### src/rtl/pipe_controller_pkg.sv
// Shared Y86-64 encodings for the pipeline controller: icodes, register ids,
// status codes and controller state encodings.
package pipe_controller_pkg;

  localparam int unsigned ICODE_W = 4;
  localparam int unsigned REG_W   = 4;
  localparam int unsigned STAT_W  = 4;
  localparam int unsigned STATE_W = 2;

  // Instruction codes
  localparam logic [ICODE_W-1:0] IHALT   = 4'h0;
  localparam logic [ICODE_W-1:0] INOP    = 4'h1;
  localparam logic [ICODE_W-1:0] IRRMOVQ = 4'h2;
  localparam logic [ICODE_W-1:0] IIRMOVQ = 4'h3;
  localparam logic [ICODE_W-1:0] IRMMOVQ = 4'h4;
  localparam logic [ICODE_W-1:0] IMRMOVQ = 4'h5;
  localparam logic [ICODE_W-1:0] IOPQ    = 4'h6;
  localparam logic [ICODE_W-1:0] IJXX    = 4'h7;
  localparam logic [ICODE_W-1:0] ICALL   = 4'h8;
  localparam logic [ICODE_W-1:0] IRET    = 4'h9;
  localparam logic [ICODE_W-1:0] IPUSHQ  = 4'hA;
  localparam logic [ICODE_W-1:0] IPOPQ   = 4'hB;

  // Register id meaning "no register"
  localparam logic [REG_W-1:0] RNONE = 4'hF;

  // Status codes
  localparam logic [STAT_W-1:0] SAOK = 4'h1;
  localparam logic [STAT_W-1:0] SADR = 4'h2;
  localparam logic [STAT_W-1:0] SINS = 4'h3;
  localparam logic [STAT_W-1:0] SHLT = 4'h4;

  // Controller states
  localparam logic [STATE_W-1:0] PC_RUN   = 2'd0;
  localparam logic [STATE_W-1:0] PC_DMISS = 2'd1;
  localparam logic [STATE_W-1:0] PC_DRAIN = 2'd2;
  localparam logic [STATE_W-1:0] PC_DONE  = 2'd3;

endpackage

### src/rtl/pipe_perf_counters.sv
// Saturating performance counters for the pipeline controller.
// Only instantiated when PIPE_PERF_EN is defined.
module pipe_perf_counters #(
  parameter int unsigned CNT_W = 32
) (
  input  logic             clk_i,
  input  logic             rst_n_i,
  input  logic             active_i,
  input  logic             retire_i,
  input  logic             stall_i,
  input  logic             mp_i,
  output logic [CNT_W-1:0] cycle_cnt_o,
  output logic [CNT_W-1:0] retired_cnt_o,
  output logic [CNT_W-1:0] stall_cnt_o,
  output logic [CNT_W-1:0] mispredict_cnt_o
);

  localparam logic [CNT_W-1:0] CNT_MAX = '1;
  localparam logic [CNT_W-1:0] CNT_ONE = CNT_W'(1);

  // Counters advance only while the pipeline is live and stop at all-ones
  always_ff @(posedge clk_i or negedge rst_n_i) begin
    if (!rst_n_i) begin
      cycle_cnt_o      <= '0;
      retired_cnt_o    <= '0;
      stall_cnt_o      <= '0;
      mispredict_cnt_o <= '0;
    end else if (active_i) begin
      if (cycle_cnt_o != CNT_MAX)
        cycle_cnt_o <= cycle_cnt_o + CNT_ONE;
      if (retire_i && (retired_cnt_o != CNT_MAX))
        retired_cnt_o <= retired_cnt_o + CNT_ONE;
      if (stall_i && (stall_cnt_o != CNT_MAX))
        stall_cnt_o <= stall_cnt_o + CNT_ONE;
      if (mp_i && (mispredict_cnt_o != CNT_MAX))
        mispredict_cnt_o <= mispredict_cnt_o + CNT_ONE;
    end
  end

endmodule

### src/rtl/pipe_controller.sv
// Pipeline-control FSM for the 5-stage Y86-64 core: per-stage stall/bubble
// from load-use, ret, mispredict and cache-miss hazards, plus halt/exception
// drain sequencing and done_o.
// Optional feature macro: PIPE_PERF_EN adds saturating performance counters.
module pipe_controller
  import pipe_controller_pkg::*;
#(
  parameter int unsigned DRAIN_CYCLES = 2,
  parameter int unsigned CNT_W        = 32
) (
  input  logic               clk_i,
  input  logic               rst_n_i,
  input  logic [ICODE_W-1:0] D_icode_i,
  input  logic [REG_W-1:0]   d_srcA_i,
  input  logic [REG_W-1:0]   d_srcB_i,
  input  logic [ICODE_W-1:0] E_icode_i,
  input  logic [REG_W-1:0]   E_dstM_i,
  input  logic               e_mispredict_i,
  input  logic [ICODE_W-1:0] M_icode_i,
  input  logic [STAT_W-1:0]  m_stat_i,
  input  logic [STAT_W-1:0]  W_stat_i,
  input  logic               imem_busy_i,
  input  logic               dmem_busy_i,
  output logic               F_stall_o,
  output logic               D_stall_o,
  output logic               W_stall_o,
  output logic               D_bubble_o,
  output logic               E_bubble_o,
  output logic               M_bubble_o,
`ifdef PIPE_PERF_EN
  output logic [CNT_W-1:0]   cycle_cnt_o,
  output logic [CNT_W-1:0]   retired_cnt_o,
  output logic [CNT_W-1:0]   stall_cnt_o,
  output logic [CNT_W-1:0]   mispredict_cnt_o,
`endif
  output logic               done_o
);

  localparam int unsigned DCNT_W = (DRAIN_CYCLES > 1) ? $clog2(DRAIN_CYCLES) : 1;
  localparam logic [DCNT_W-1:0] DCNT_LOAD = DCNT_W'(DRAIN_CYCLES - 1);

  logic [STATE_W-1:0] state_q, state_d;
  logic [DCNT_W-1:0]  dcnt_q, dcnt_d;
  logic               done_d;

  logic lu, ret, mp, w_exc, mexc;

  // Hazard detection
  always_comb begin
    lu    = ((E_icode_i == IMRMOVQ) || (E_icode_i == IPOPQ)) &&
            (E_dstM_i != RNONE) &&
            ((E_dstM_i == d_srcA_i) || (E_dstM_i == d_srcB_i));
    ret   = (D_icode_i == IRET) || (E_icode_i == IRET) || (M_icode_i == IRET);
    mp    = e_mispredict_i;
    w_exc = (W_stat_i != SAOK);
    mexc  = (m_stat_i != SAOK) || w_exc;
  end

  // State, drain counter and done flag
  always_ff @(posedge clk_i or negedge rst_n_i) begin
    if (!rst_n_i) begin
      state_q <= PC_RUN;
      dcnt_q  <= '0;
      done_o  <= 1'b0;
    end else begin
      state_q <= state_d;
      dcnt_q  <= dcnt_d;
      done_o  <= done_d;
    end
  end

  // Next-state and stall/bubble decode
  always_comb begin
    state_d    = state_q;
    dcnt_d     = dcnt_q;
    done_d     = done_o;
    F_stall_o  = 1'b0;
    D_stall_o  = 1'b0;
    W_stall_o  = 1'b0;
    D_bubble_o = 1'b0;
    E_bubble_o = 1'b0;
    M_bubble_o = 1'b0;

    case (state_q)
      PC_RUN, PC_DMISS: begin
        // A miss freezes F/D/W; E and M must hold, so no bubbles are injected
        if ((state_q == PC_DMISS) || (dmem_busy_i && !w_exc)) begin
          F_stall_o = 1'b1;
          D_stall_o = 1'b1;
          W_stall_o = 1'b1;
        end else begin
          F_stall_o  = lu | ret | imem_busy_i;
          D_stall_o  = lu;
          D_bubble_o = mp | (!lu & (ret | imem_busy_i));
          E_bubble_o = mp | lu;
          M_bubble_o = mexc;
          W_stall_o  = w_exc;
        end
        // An exception reaching W outranks an outstanding D-cache miss
        if (w_exc) begin
          state_d = PC_DRAIN;
          dcnt_d  = DCNT_LOAD;
        end else if (dmem_busy_i) begin
          state_d = PC_DMISS;
        end else begin
          state_d = PC_RUN;
        end
      end
      PC_DRAIN: begin
        F_stall_o  = 1'b1;
        D_stall_o  = 1'b1;
        W_stall_o  = 1'b1;
        M_bubble_o = 1'b1;
        if (dcnt_q == '0) begin
          state_d = PC_DONE;
          done_d  = 1'b1;
        end else begin
          dcnt_d = dcnt_q - DCNT_W'(1);
        end
      end
      default: begin
        F_stall_o = 1'b1;
        D_stall_o = 1'b1;
        W_stall_o = 1'b1;
      end
    endcase
  end

`ifdef PIPE_PERF_EN
  logic perf_active;
  logic perf_retire;

  // Count only while the pipeline is live; a held W does not retire
  always_comb begin
    perf_active = (state_q == PC_RUN) || (state_q == PC_DMISS);
    perf_retire = (W_stat_i == SAOK) && !W_stall_o;
  end

  pipe_perf_counters #(
    .CNT_W (CNT_W)
  ) u_perf (
    .clk_i            (clk_i),
    .rst_n_i          (rst_n_i),
    .active_i         (perf_active),
    .retire_i         (perf_retire),
    .stall_i          (F_stall_o),
    .mp_i             (mp),
    .cycle_cnt_o      (cycle_cnt_o),
    .retired_cnt_o    (retired_cnt_o),
    .stall_cnt_o      (stall_cnt_o),
    .mispredict_cnt_o (mispredict_cnt_o)
  );
`endif

endmodule

### config.mk
export PLATFORM = ihp-sg13g2
export DESIGN_NAME = pipe_controller
export DESIGN_NICKNAME = d
export VERILOG_FILES = /design/src/rtl/pipe_controller_pkg.sv /design/src/rtl/pipe_perf_counters.sv /design/src/rtl/pipe_controller.sv
export SDC_FILE = /design/constraint.sdc
export NUM_CORES = 1
export LEC_CHECK = 0
export ABC_AREA = 1
export BUFFER_PORTS_ARGS = -buffer_cell sg13g2_buf_2
export CORE_AREA = 18 18 81 84
export CTS_CLUSTER_SIZE = 6
export DETAILED_ROUTE_END_ITERATION = 7
export DIE_AREA = 0 0 99 102
export PLACE_DENSITY = 0.54
export SYNTH_ARGS = -nofsm -noshare
export SYNTH_HDL_FRONTEND = slang
export SYNTH_SLANG_ARGS = --single-unit
### constraint.sdc
create_clock -name clk_i -period 1.6 [get_ports clk_i]
set_input_delay 0.08 -clock clk_i [delete_from_list [all_inputs] [get_ports clk_i]]
set_output_delay 0.08 -clock clk_i [all_outputs]
set_load 0.02 [all_outputs]
==> results of run 1 <==
==> cell families after synthesis <==
| kind of cell | Yosys count | synth area share, % |
|---|---|---|
| flip-flops | 4 | 26.5 |
| XOR/XNOR | 8 | 15.7 |
| AND/OR/NAND/NOR | 38 | 45.1 |
| AO/OA/AOI/OAI | 4 | 5.63 |
| buffers and inverters | 8 | 7.11 |
==> routing by layer <==
layer / global-route usage, % / vias to the layer above / share of wire (%)
Metal5: 0 / - / 0
Metal4: 0 / 0 / 0.42
Metal1: - / 296 / -
Metal2: 7.95 / 210 / 55
Metal3: 4.83 / 2 / 44
==> metrics by stage <==
step | total power [mW] | util, % | cell area [sq um]
after floorplan | 0.146 | - | 740
after global placement | 0.182 | 28.2 | 1130
after detailed placement | 0.184 | 28.2 | 1130
after CTS | 0.245 | 28.9 | 1160
after global routing | 0.257 | 28.9 | 1160
final | 0.244 | 28.9 | 1160
==> cell usage in the layout (no fill, tap or decap), drive strengths merged <==
cell type,instances
nand2,13
inv,8
nor2b,1
buf,46
nand3b,1
or2,1
dfrbpq,4
nor4,1
nand2b,1
a21oi,2
a22oi,1
xor2,8
nor3,1
a21o,1
nand3,6
nor2,10
nand4,3
==> worst max-delay path, stage by stage (launching register included) <==
cell             delay (ns)
sg13g2_dfrbpq_1        0.17
sg13g2_nand2b_2        0.11
sg13g2_nor2_2          0.12
sg13g2_nand3_1         0.10
sg13g2_nand2_1         0.05
sg13g2_buf_2           0.10
==> power by group through the flow <==
stage / Sequential (mW) / Combinational, mW / Clock, mW
finish: 0.124 / 0.0589 / 0.0604
global route: 0.124 / 0.0637 / 0.0696
CTS: 0.124 / 0.0589 / 0.0618
detailed placement: 0.125 / 0.0587 / 0
global placement: 0.125 / 0.0571 / 0
floorplan: 0.125 / 0.0208 / 0
==> final cells by class <==
| class | count | area [sq um] | area share, % |
|---|---|---|---|
| inverters | 8 | 52.6 | 4.55 |
| multi-input cells | 50 | 492 | 42.5 |
| repair buffers | 43 | 390 | 33.7 |
| flip-flops and latches | 4 | 196 | 16.9 |
| clock buffers | 3 | 27.2 | 2.35 |
==> flip-flops by register name, summed over array words and instances (netlist names) <==
name	cells
done_o	1
dcnt_q	1
state_q	2
==> final timing paths <==
path	slack [ns]	endpoint	from	cells past startpoint
worst max-delay path	0.73	D_bubble_o	state_q[0]	5
worst min-delay path	0.14	state_q[0]	dmem_busy_i	3
worst max register to register	0.94	done_o	state_q[1]	3
worst min register to register	0.29	done_o	done_o	1
max in group asynchronous	1.43	state_q[1]	rst_n_i	1
min in group asynchronous	0.15	dcnt_q	rst_n_i	1
==> results, run 1 <==
- The run finished with clean final reports.
- The detailed-routed wire length on Metal4 is 10 um.
- The critical path is of the flop to primary output type.
- 44 I/O pins were placed.
- The analysis attributes to net switching a power of between 0.04 and 0.05 mW.
- The clock latency at the later pin of the worst-skew pair is ~0.13 ns.
- The total global routing overflow is 0.
- The synthesis-to-layout area growth is 56.4%.
- Global routing used 3.12% of the available tracks.
- CTS saw 4 sinks.
- The Metal2 wire length is 1310 um.
- During placement, the flow inserted port buffers numbering between 40 and 50.
- The floorplan step set the die height to between 100 and 150 um.
- The TritonCTS buffer count is 3.
- In this run, post-CTS hold repair placed 0 buffers.
- The combinational cell fraction of total power is between 20% and 30%.
- The die width is approximately 99 um.
- Timing analysis after detailed placement gives a worst setup slack of about 0.76 ns.
- The count of cells resized by post-cts repair is 0.
- The top cell type's share of synthesized area is a little over a quarter.
- The required time at the worst-slack endpoint is between 1.5 and 2 ns.
- The sequential element share of the synthesized area is a little over a quarter.
- The worst setup path is captured at a primary output.
- The number of warning messages in the yosys log is 1.
- At the worst endpoint, the arrival time is slightly below 0.8 ns.
- By area the synthesized netlist is led by sg13g2_dfrbpq_1, sg13g2_xor2_1, sg13g2_nand2_1.
- The synthesized area per cell is between 10 and 15 sq um.
- The core region is around 0.004 sq mm.
- The initial antenna violation count is 0.
- The initial cell density of the core is between 10% and 20%.
- The flow inserted 0 tap cells.
- The netlist area before placement is 740 sq um.
- The length of routed Metal3 wiring is 1050 um.
- The first-pass detailed-route iteration total is 2.
- In this run, the number of DRC markers left after iteration 0 of detailed routing was 27.
- In the synthesized netlist, the cells that appear most often are sg13g2_nand2_1, sg13g2_nor2_1, sg13g2_xor2_1, sg13g2_nand3_1, sg13g2_inv_1.
- The maximum buffer depth of the clock tree is 2.
- The die covers between 0.01 and 0.015 sq mm.
- The slew at the pin closest to its max-slew limit is 0.153 ns.
- The final max-slew violation count is 0.
- Setup slack closes at 0.731 ns.
- The overall routed net length is 2370 um.
- The worst clock skew on the final layout is approximately 0.00025 ns.
- The layout has between 200 and 300 filler cells.
- On the final layout, the worst hold slack is approximately 0.14 ns.
- In this run the power density over the cells is around 210 mW/mm^2.
- The number of distinct standard cells referenced by the synthesized netlist is 20.
- The maximum level of the CTS H-tree is 1.
- In the synthesized netlist the dominant register cell turns out to be sg13g2_dfrbpq_1.
- The average wire per standard cell is between 20 and 25 um.
- In this run the tightest slew margin relative to its limit is between 90% and 100%.
- The count of inserted antenna diode cells is 0.
- In this run the static leakage power is 184 nW.
- The total number of vias is just over 500.
- The most common cell in the synthesized netlist is sg13g2_nand2_1.
- The clock tree root buffer cell is sg13g2_buf_2.
- Once detail routing completed, the nets flagged for antenna violations numbered 0.
- Summed over all failing endpoints, the final setup total negative slack is 0 ns.
- The relative contribution of sequential cells to total power is about half.
- TritonCTS built the clock tree.
- The share of the clock period used by the worst path is about 54%.
- The wire length of the first global-routing pass is 3330 um.
- The cell taking the most area after synthesis is sg13g2_dfrbpq_1.
- The part of the power in the clock network is ~25%.
- The residual DRC count is 0.
- IR analysis of the VDD net gives a maximum drop of a little under 0.9 mV.
- In this run the core area contains 17 standard-cell rows.
- After technology mapping, the gate count stands at 62.
- Along the worst path, the maximum fanout reaches 6.
- The post-detailed-placement half-perimeter wirelength is 2190 um.
- In this run, synthesis produced a sequential element count of 4.
- Of the total power, the share spent switching nets is 19.5%.
- Counting every net in the synthesized netlist gives 99.
- STA classifies the critical path startpoint as a flop.
- Based on the critical path, the design can be clocked at up to roughly 1.2 GHz.
- Once the clock tree was built, the setup fixing pass inserted 0 buffers.
- Once placement completed, the tool counted placed cells totaling between 100 and 150.
- The hold violation count in the final report was 0.
- Setup repair after global routing left no endpoint under its margin.
- Setup violations remaining at the end of the flow were counted as 0.
- The net count of the finished layout is 147.
- The final standard cell count with taps included and fillers excluded is approximately 110.
- The worst hold-check path type is input port to flop.
- The number of max-fanout violations in the final report was 0.
- The number of global-route vias before repair is 521.
- The average via count per standard cell is roughly 4.7.
- Entering global routing, the biggest net connects 7 pins.
- After clock tree synthesis, the clock-pin slew on the worst setup and hold paths is 0.03 ns.
- The weighted congestion reported at the end of routability-driven placement is a little under 0.5.
- The proportion of layout cells with a drive suffix above 1 is around half.
- The number of max-cap violations is 0.
- The internal power component is 0.196 mW.
- The minimum clock period is 0.869 ns.
Note: power is estimated with default switching activity, not from simulation.
==> inputs of run 2 (changes only) <==
ABC_AREA = 0   (was 1)
PLACE_DENSITY = 0.56   (was 0.54)
clock period = 0.8 ns   (was 1.6 ns; I/O delays follow)
==> results, run 2 <==
- The number of inserted filler cells in the final layout was 267 (was 281).
- The final max-slew violation count came to 0 (unchanged).
- The number of placement rows is 17 (unchanged).
- The largest family of logic cells by synthesized area is simple AND/OR/NAND/NOR gates (unchanged).
- The number of nets in the finished design is 163 (was 147).
- The initial antenna violation count is 0 (unchanged).
- The count of boundary I/O pins is 44 (unchanged).
- The mux contribution to synthesized area is 0% (unchanged).
- The internal power component is 0.470 mW (was 0.196 mW).
- The global routing's busiest layer is Metal2 (unchanged).
- The core box area came to 0.00401 sq mm (unchanged).
- The power per cell area is 369 mW/mm^2 (was 210 mW/mm^2).
- The count of routing violations after the opening detailed-route iteration is 26 (was 27).
- The count of endpoints failing setup in the final report is 3 (was 0).
- The number of max-cap violations is 0 (unchanged).
- The global-route Metal3 utilization is 5.09% (was 4.83%).
- The number of storage elements in the synthesis netlist is 4 (unchanged).
- The relative contribution of sequential cells to total power was 47.7% (was 51.1%).
- The worst-path maximum fanout is 2 (was 6).
- The final total negative setup slack is -0.0464 ns (was 0 ns).
- The first-pass detailed-route iteration total is 4 (was 2).
- The clock tree from TritonCTS is built (unchanged).
- The worst hold-check path type is input port to async pin (was input port to flop).
- The commonest non-fill, non-tap cell in the layout is sg13g2_buf_2 (unchanged).
- The cell taking the most area after synthesis is sg13g2_dfrbpq_1 (unchanged).
- The synthesized area per cell is 12.3 sq um (was 11.9 sq um).
- The TritonCTS buffer count is 3 (unchanged).
- The netlist area before placement is 786 sq um (was 740 sq um).
- The total global routing overflow is 0 (unchanged).
- The clock tree root buffer cell was sg13g2_buf_2 (unchanged).
- Largest registers: state_q (2), dcnt_q (1), done_o (1) (unchanged).
- The combinational cell fraction of total power is 31.8% (was 24.2%).
- The register with the most flip-flops is state_q (unchanged).
- The sequential element share of the synthesized area is 24.9% (was 26.5%).
- Cell-by-cell trace of the critical path: buf_16 > xnor2_1 > nand4_1 > a221oi_1 > nand3b_1 > buf_2 (was nand2b_2 > nor2_2 > nand3_1 > nand2_1 > buf_2).
- The residual DRC count came to 0 (unchanged).
- The number of port buffers is 43 (unchanged).
- Most frequent cells in the layout: sg13g2_buf_2, sg13g2_buf_1, sg13g2_buf_8 (was sg13g2_buf_2, sg13g2_nand2_1, sg13g2_xor2_1, sg13g2_nor2_1, sg13g2_nand3_1).
- The area fraction in and, or, nand and nor cells after synthesis is 41.8% (was 45.1%).
- The die width is 99 um (unchanged).
- The worst ir drop on vdd is 0.590 mV (was 0.883 mV).
- The clock transition at the registers of the reported paths is 0.03 ns (about the same).
- The largest net degree at the start of global routing is 6 (was 7).
- The total number of vias is 567 (was 508).
- The net count of the mapped netlist is 101 (was 99).
- The remaining number of nets flagged by the antenna check after routing is 0 (unchanged).
- The well-tap cell count is 0 (unchanged).
- The clock latency at the later pin of the worst-skew pair is 0.13 ns (about the same).
- The Metal4 usage was 0% (unchanged).
- The slew at the pin closest to its max-slew limit came to 0.196 ns (was 0.153 ns).
- The worst setup slack after placement was -0.0743 ns (was 0.758 ns).
- The count of clock tree sinks is 4 (unchanged).
- The overall routed net length was 2630 um (was 2370 um).
- The switching power is 0.109 mW (was 0.0475 mW).
- The arrival time of data at the critical path endpoint is 0.78 ns (was 0.79 ns).
- The share of the clock period used by the worst path is 103%.
- The required time at the worst-slack endpoint came to 0.76 ns (was 1.52 ns).
- The global-route total usage across every layer is 3.74% (was 3.12%).
- The final standard cell count with taps included and fillers excluded is 124 (was 108).
- The checks that failed: setup timing.
- The maximum buffer depth of the clock tree is 2 (unchanged).
- The fraction of synthesized cell area in xor and xnor cells is 14.8% (was 15.7%).
- The worst clock skew on the final layout is 0.00149 ns (was 0.000246 ns).
- The maximum clock frequency is 1.21 GHz.
- The final worst slack is -0.0238 ns (was 0.731 ns).
- The synthesis-to-layout area growth is 99.8% (was 56.4%).
- Result of the run: complete, but fails checks (was completed).
- The maximum level of the CTS H-tree is 1 (unchanged).
- The full die area was 0.0101 sq mm (unchanged).
- The post-placement cell count came to 114 (was 105).
- The number of global-route vias before repair was 611 (was 521).
- The gate count of the mapped netlist is 64 (was 62).
- The endpoint kind of the worst setup timing path was a primary output (unchanged).
- The wire length of the first global-routing pass is 4060 um (was 3330 um).
- The average via count per standard cell is 4.57 (was 4.70).
- The initial cell density of the core is 19.6% (was 18.5%).
- The post-detailed-placement half-perimeter wirelength is 2270 um (was 2190 um).
- The post-route core utilization is 39.1% (was 28.9%).
- Top area cells in the synthesized netlist: sg13g2_dfrbpq_1, sg13g2_xnor2_1, sg13g2_nand4_1 (was sg13g2_dfrbpq_1, sg13g2_xor2_1, sg13g2_nand2_1).
- The routed design could run at a clock period as short as slightly above 0.8 ns.
- The part of the power in the clock network came to 20.4% (was 24.8%).
- The most common cell in the netlist is sg13g2_inv_1 (was sg13g2_nand2_1).
- The kind of launch point of the worst setup path is an input port (was flop).
- The proportion of layout cells with a drive suffix above 1 was 41.1% (was 50.0%).
- The average wire per standard cell came to 21.2 um (was 22.0 um).
- The worst-case headroom to the max-slew limit was 92.2% (was 93.9%).
- The area fraction in compound gates after synthesis came to 12.2% (was 5.63%).
- The share of total power consumed by net switching is 18.7% (was 19.5%).
- The cell with the biggest individual delay on the critical path is sg13g2_a221oi_1 (was sg13g2_dfrbpq_1).
- The peak per-stage delay on the critical path came to 0.22 ns (was 0.17 ns).
- The Metal2 global-route usage is 10.4% (was 7.95%).
- The count of inserted antenna diode cells is 0 (unchanged).
- The type of the worst setup path is input port to primary output (was flop to primary output).
- The number of warning messages in the yosys log is 1 (unchanged).
- The dominant register cell in the synthesized netlist is sg13g2_dfrbpq_1 (unchanged).
- The top cell type's share of synthesized area came to 24.9% (was 26.5%).
- The hold violation count in the final report was 0 (unchanged).
- The number of max-fanout violations in the final report came to 0 (unchanged).
- The number of hold buffers added after cts is 0 (unchanged).
- Post-synth top cells: sg13g2_inv_1, sg13g2_xnor2_1, sg13g2_nand2_1, sg13g2_o21ai_1, sg13g2_nand4_1 (was sg13g2_nand2_1, sg13g2_nor2_1, sg13g2_xor2_1, sg13g2_nand3_1, sg13g2_inv_1).
- The flip-flop count of the largest register, all copies and words added came to 2 (unchanged).
- The weighted congestion reported at the end of routability-driven placement is 0.557 (was 0.492).
- Setup repair after global routing missed its margin: yes (was no).
- The chip height is 102 um (unchanged).
- The reported leakage power came to 165 nW (was 184 nW).
- The number of distinct standard cells referenced by the synthesized netlist is 19 (was 20).
## run 2: kinds of logic after synthesis
family,Yosys count
simple gates,34
compound gates,9
buf+inv,9
xor+xnor,8
flops,4
## run 2: area by class of cell
type / count / area (sq um) / area share, %
multi-input combinational: 51 / 544 / 34.7
clock buffer: 3 / 27.2 / 1.73
timing repair buffer: 57 / 751 / 47.9
inverter: 9 / 49.0 / 3.12
sequential: 4 / 198 / 12.6
## run 2: per-stage QoR
| step | instance area (sq um) | power, mW | hold slack [ns] |
|---|---|---|---|
| CTS | 1480 | 0.569 | 0.103 |
| detailed placement | 1230 | 0.417 | 0.245 |
| finish | 1570 | 0.579 | 0.106 |
| floorplan | 786 | 0.331 | 0.137 |
| global route | 1570 | 0.614 | 0.101 |
| global placement | 1230 | 0.415 | 0.240 |
## run 2: final timing paths
| check | start | endpoint | slack, ns | cells past startpoint |
|---|---|---|---|---|
| setup / recovery | d_srcA_i[3] | F_stall_o | -0.02 | 6 |
| hold / removal | rst_n_i | dcnt_q | 0.11 | 1 |
| setup reg to reg | state_q[1] | state_q[1] | 0.07 | 6 |
| hold reg to reg | done_o | done_o | 0.28 | 2 |
| max in group asynchronous | rst_n_i | state_q[0] | 0.67 | 1 |
| min in group clk_i | W_stat_i[0] | dcnt_q | 0.18 | 3 |
## run 2: per-layer routing
metal	routed length, um	up-vias
Metal1	-	344
Metal4	42	0
Metal2	1640	217
Metal5	0	-
Metal3	942	6
## run 2: power by group through the flow
stage	Sequential (mW)	Combinational (mW)	Clock (mW)
after global routing	0.279	0.202	0.134
after detailed placement	0.278	0.139	0
after floorplan	0.280	0.0516	0
after CTS	0.277	0.171	0.122
after global placement	0.278	0.137	0
final	0.276	0.184	0.118
## run 2: what timing repair did
| item | in CTS | in global routing |
|---|---|---|
| pin swaps | 9 | 7 |
| setup endpoints to repair | 5 | 7 |
| setup buffers | 7 | 1 |
| gates resized for setup | 14 | 7 |
## run 2: worst max-delay path, delay by kind of cell
kind                      cells  cell delay, ns
xor gates and xnor gates      1            0.08
and+or+nand+nor               2            0.28
AOI/OAI and AO/OA             1            0.22
buffers and inverters         2            0.16
==> inputs of run 3 (changes only) <==
CELL_PAD_IN_SITES_DETAIL_PLACEMENT = 0   (was default)
CELL_PAD_IN_SITES_GLOBAL_PLACEMENT = 1   (was default)
PLACE_DENSITY = 0.73   (was 0.56)
==> results, run 3 (synthesis results as in run 2) <==
- The synthesis-to-layout area growth is 87.5% (was 99.8%).
- The wire length of the first global-routing pass was 4030 um (was 4060 um).
- The slack of the worst reg-to-reg path is 0.21 ns (was 0.07 ns).
- The clock transition at the registers of the reported paths was 0.03 ns (about the same).
- The clock tree from TritonCTS is built (unchanged).
- The post-placement cell count was 116 (was 114).
- Setup repair after global routing missed its margin: yes (unchanged).
- The commonest non-fill, non-tap cell in the layout is sg13g2_buf_2 (unchanged).
- The post-route core utilization is 36.7% (was 39.1%).
- Most frequent cells in the layout: sg13g2_buf_2, sg13g2_buf_1, sg13g2_inv_1 (was sg13g2_buf_2, sg13g2_buf_1, sg13g2_buf_8).
- The reported leakage power is 169 nW (was 165 nW).
- The core box area is 0.00401 sq mm (unchanged).
- The worst setup slack after placement is -0.0681 ns (was -0.0743 ns).
- The final instance area is 0.00147 sq mm (was 0.00157 sq mm).
- The number of inserted filler cells in the final layout is 272 (was 267).
- The total number of vias is 599 (was 567).
- The logic depth of the worst register-to-register path is 5 (was 6).
- The global-route total usage across every layer is 3.75% (was 3.74%).
- The number of nets in the finished design is 161 (was 163).
- The power per cell area was 391 mW/mm^2 (was 369 mW/mm^2).
- The number of max-fanout violations in the final report is 0 (unchanged).
- The average wire per standard cell came to 21.9 um (was 21.2 um).
- The area after detailed placement is 0.00124 sq mm (was 0.00123 sq mm).
- Largest registers: state_q (2), dcnt_q (1), done_o (1) (unchanged).
- The endpoint of the lowest-slack register-to-register path was dcnt_q (was state_q[1]).
- The detailed-routed wire length on Metal4 is 48 um (was 42 um).
- The number of hold buffers added after cts is 0 (unchanged).
- The total global routing overflow is 0 (unchanged).
- The worst-case headroom to the max-slew limit was 92.1% (was 92.2%).
- The count of endpoints failing setup in the final report is 3 (unchanged).
- The final worst slack came to -0.0287 ns (was -0.0238 ns).
- The maximum buffer depth of the clock tree was 2 (unchanged).
- The arrival time of data at the critical path endpoint is 0.79 ns (was 0.78 ns).
- The count of clock tree sinks is 4 (unchanged).
- The flip-flop count of the largest register, all copies and words added is 2 (unchanged).
- The average via count per standard cell is 4.91 (was 4.57).
- Violated checks: setup timing (unchanged).
- The number of placement rows is 17 (unchanged).
- The maximum level of the CTS H-tree came to 1 (unchanged).
- The clock latency at the later pin of the worst-skew pair is 0.13 ns (about the same).
- The register with the most flip-flops was state_q (unchanged).
- The type of the worst setup path is input port to primary output (unchanged).
- The worst clock skew on the final layout is 0.00233 ns (was 0.00149 ns).
- The die width was 99 um (unchanged).
- The first-pass detailed-route iteration total came to 4 (unchanged).
- The clock tree root buffer cell is sg13g2_buf_2 (unchanged).
- The largest net degree at the start of global routing is 7 (was 6).
- The reg-to-reg critical path startpoint is state_q[0] (was state_q[1]).
- The Metal2 wire length is 1620 um (was 1640 um).
- The well-tap cell count is 0 (unchanged).
- The hold violation count in the final report is 0 (unchanged).
- The count of routing violations after the opening detailed-route iteration was 24 (was 26).
- The startpoint of the worst setup timing path is E_dstM_i[0] (was d_srcA_i[3]).
- The remaining number of nets flagged by the antenna check after routing is 0 (unchanged).
- The number of max-cap violations is 0 (unchanged).
- The post-detailed-placement half-perimeter wirelength is 2380 um (was 2270 um).
- The length of routed Metal3 wiring was 1010 um (was 942 um).
- The maximum clock frequency is 1.21 GHz (about the same).
- The full die area was 0.0101 sq mm (unchanged).
- The residual DRC count came to 0 (unchanged).
- The count of inserted antenna diode cells is 0 (unchanged).
- The count of boundary I/O pins came to 44 (unchanged).
- The kind of launch point of the worst setup path is an input port (unchanged).
- The initial antenna violation count was 0 (unchanged).
- The TritonCTS buffer count is 3 (unchanged).
- The initial cell density of the core is 19.6% (unchanged).
- The final hold slack came to 0.106 ns (about the same).
- The endpoint kind of the worst setup timing path is a primary output (unchanged).
- The overall routed net length is 2680 um (was 2630 um).
- The weighted congestion reported at the end of routability-driven placement was 0.552 (was 0.557).
- The proportion of layout cells with a drive suffix above 1 came to 41.0% (was 41.1%).
- The final standard cell count with taps included and fillers excluded was 122 (was 124).
- The worst hold-check path type is input port to async pin (unchanged).
- The share of the clock period used by the worst path came to 104% (was 103%).
- The chip height came to 102 um (unchanged).
- The number of global-route vias before repair is 623 (was 611).
- The final max-slew violation count is 0 (unchanged).
- The worst ir drop on vdd came to 2.24 mV (was 0.590 mV).
- Result of the run: complete, but fails checks (unchanged).
- The minimum clock period is 0.829 ns (was 0.824 ns).
- The slew at the pin closest to its max-slew limit is 0.199 ns (was 0.196 ns).
- The required time at the worst-slack endpoint is 0.76 ns (about the same).
- The worst-path maximum fanout came to 3 (was 2).
- The number of port buffers is 43 (unchanged).
## run 3: per-layer routing
metal	up-vias	part of all wire, %	track usage (%)
Metal5	-	0	0
Metal3	8	38	5.35
Metal1	341	-	-
Metal4	0	1.8	0
Metal2	250	60	10.2
## run 3: through the flow
stage / setup TNS, ns / total power, mW
2_1_floorplan: 0 / 0.331
3_3_place_gp: -0.116 / 0.416
3_5_place_dp: -0.173 / 0.421
4_1_cts: -0.0772 / 0.570
5_1_grt: -0.318 / 0.610
6_report: -0.0641 / 0.576
## run 3: worst max-delay path by stage
stage | to | cells after the start | slack [ns]
after floorplan | E_bubble_o | 3 | 0.11
after global placement | F_stall_o | 6 | -0.04
after detailed placement | F_stall_o | 6 | -0.07
after CTS | F_stall_o | 6 | -0.04
after global routing | F_stall_o | 6 | -0.10
final | F_stall_o | 6 | -0.03
## run 3: layout make-up
cell class                 instances  area (sq um)  share of cell area (%)
inverter                           9          49.0                    3.33
clock buffer                       3          27.2                    1.85
timing repair buffer              55           653                    44.3
multi-input combinational         51           544                    36.9
sequential                         4           200                    13.5
## run 3: timing repair
| action | CTS | global route |
|---|---|---|
| setup endpoints to repair | 5 | 5 |
| cloned | 0 | 0 |
| pin swaps | 11 | 5 |
| setup buffers | 2 | 2 |
| gates resized for setup | 10 | 5 |
## run 3: worst max-delay path, cell delays in order
cell	delay, ns
sg13g2_buf_16	0.05
sg13g2_xnor2_1	0.08
sg13g2_nand4_1	0.18
sg13g2_a221oi_1	0.22
sg13g2_nand3b_1	0.12
sg13g2_buf_2	0.10
## run 3: power breakdown
part	internal, mW	total [mW]	switching (mW)
clock network	0.0729	0.118	0.0454
registers	0.272	0.277	0.00527
logic	0.120	0.180	0.0604
total	0.464	0.576	0.111
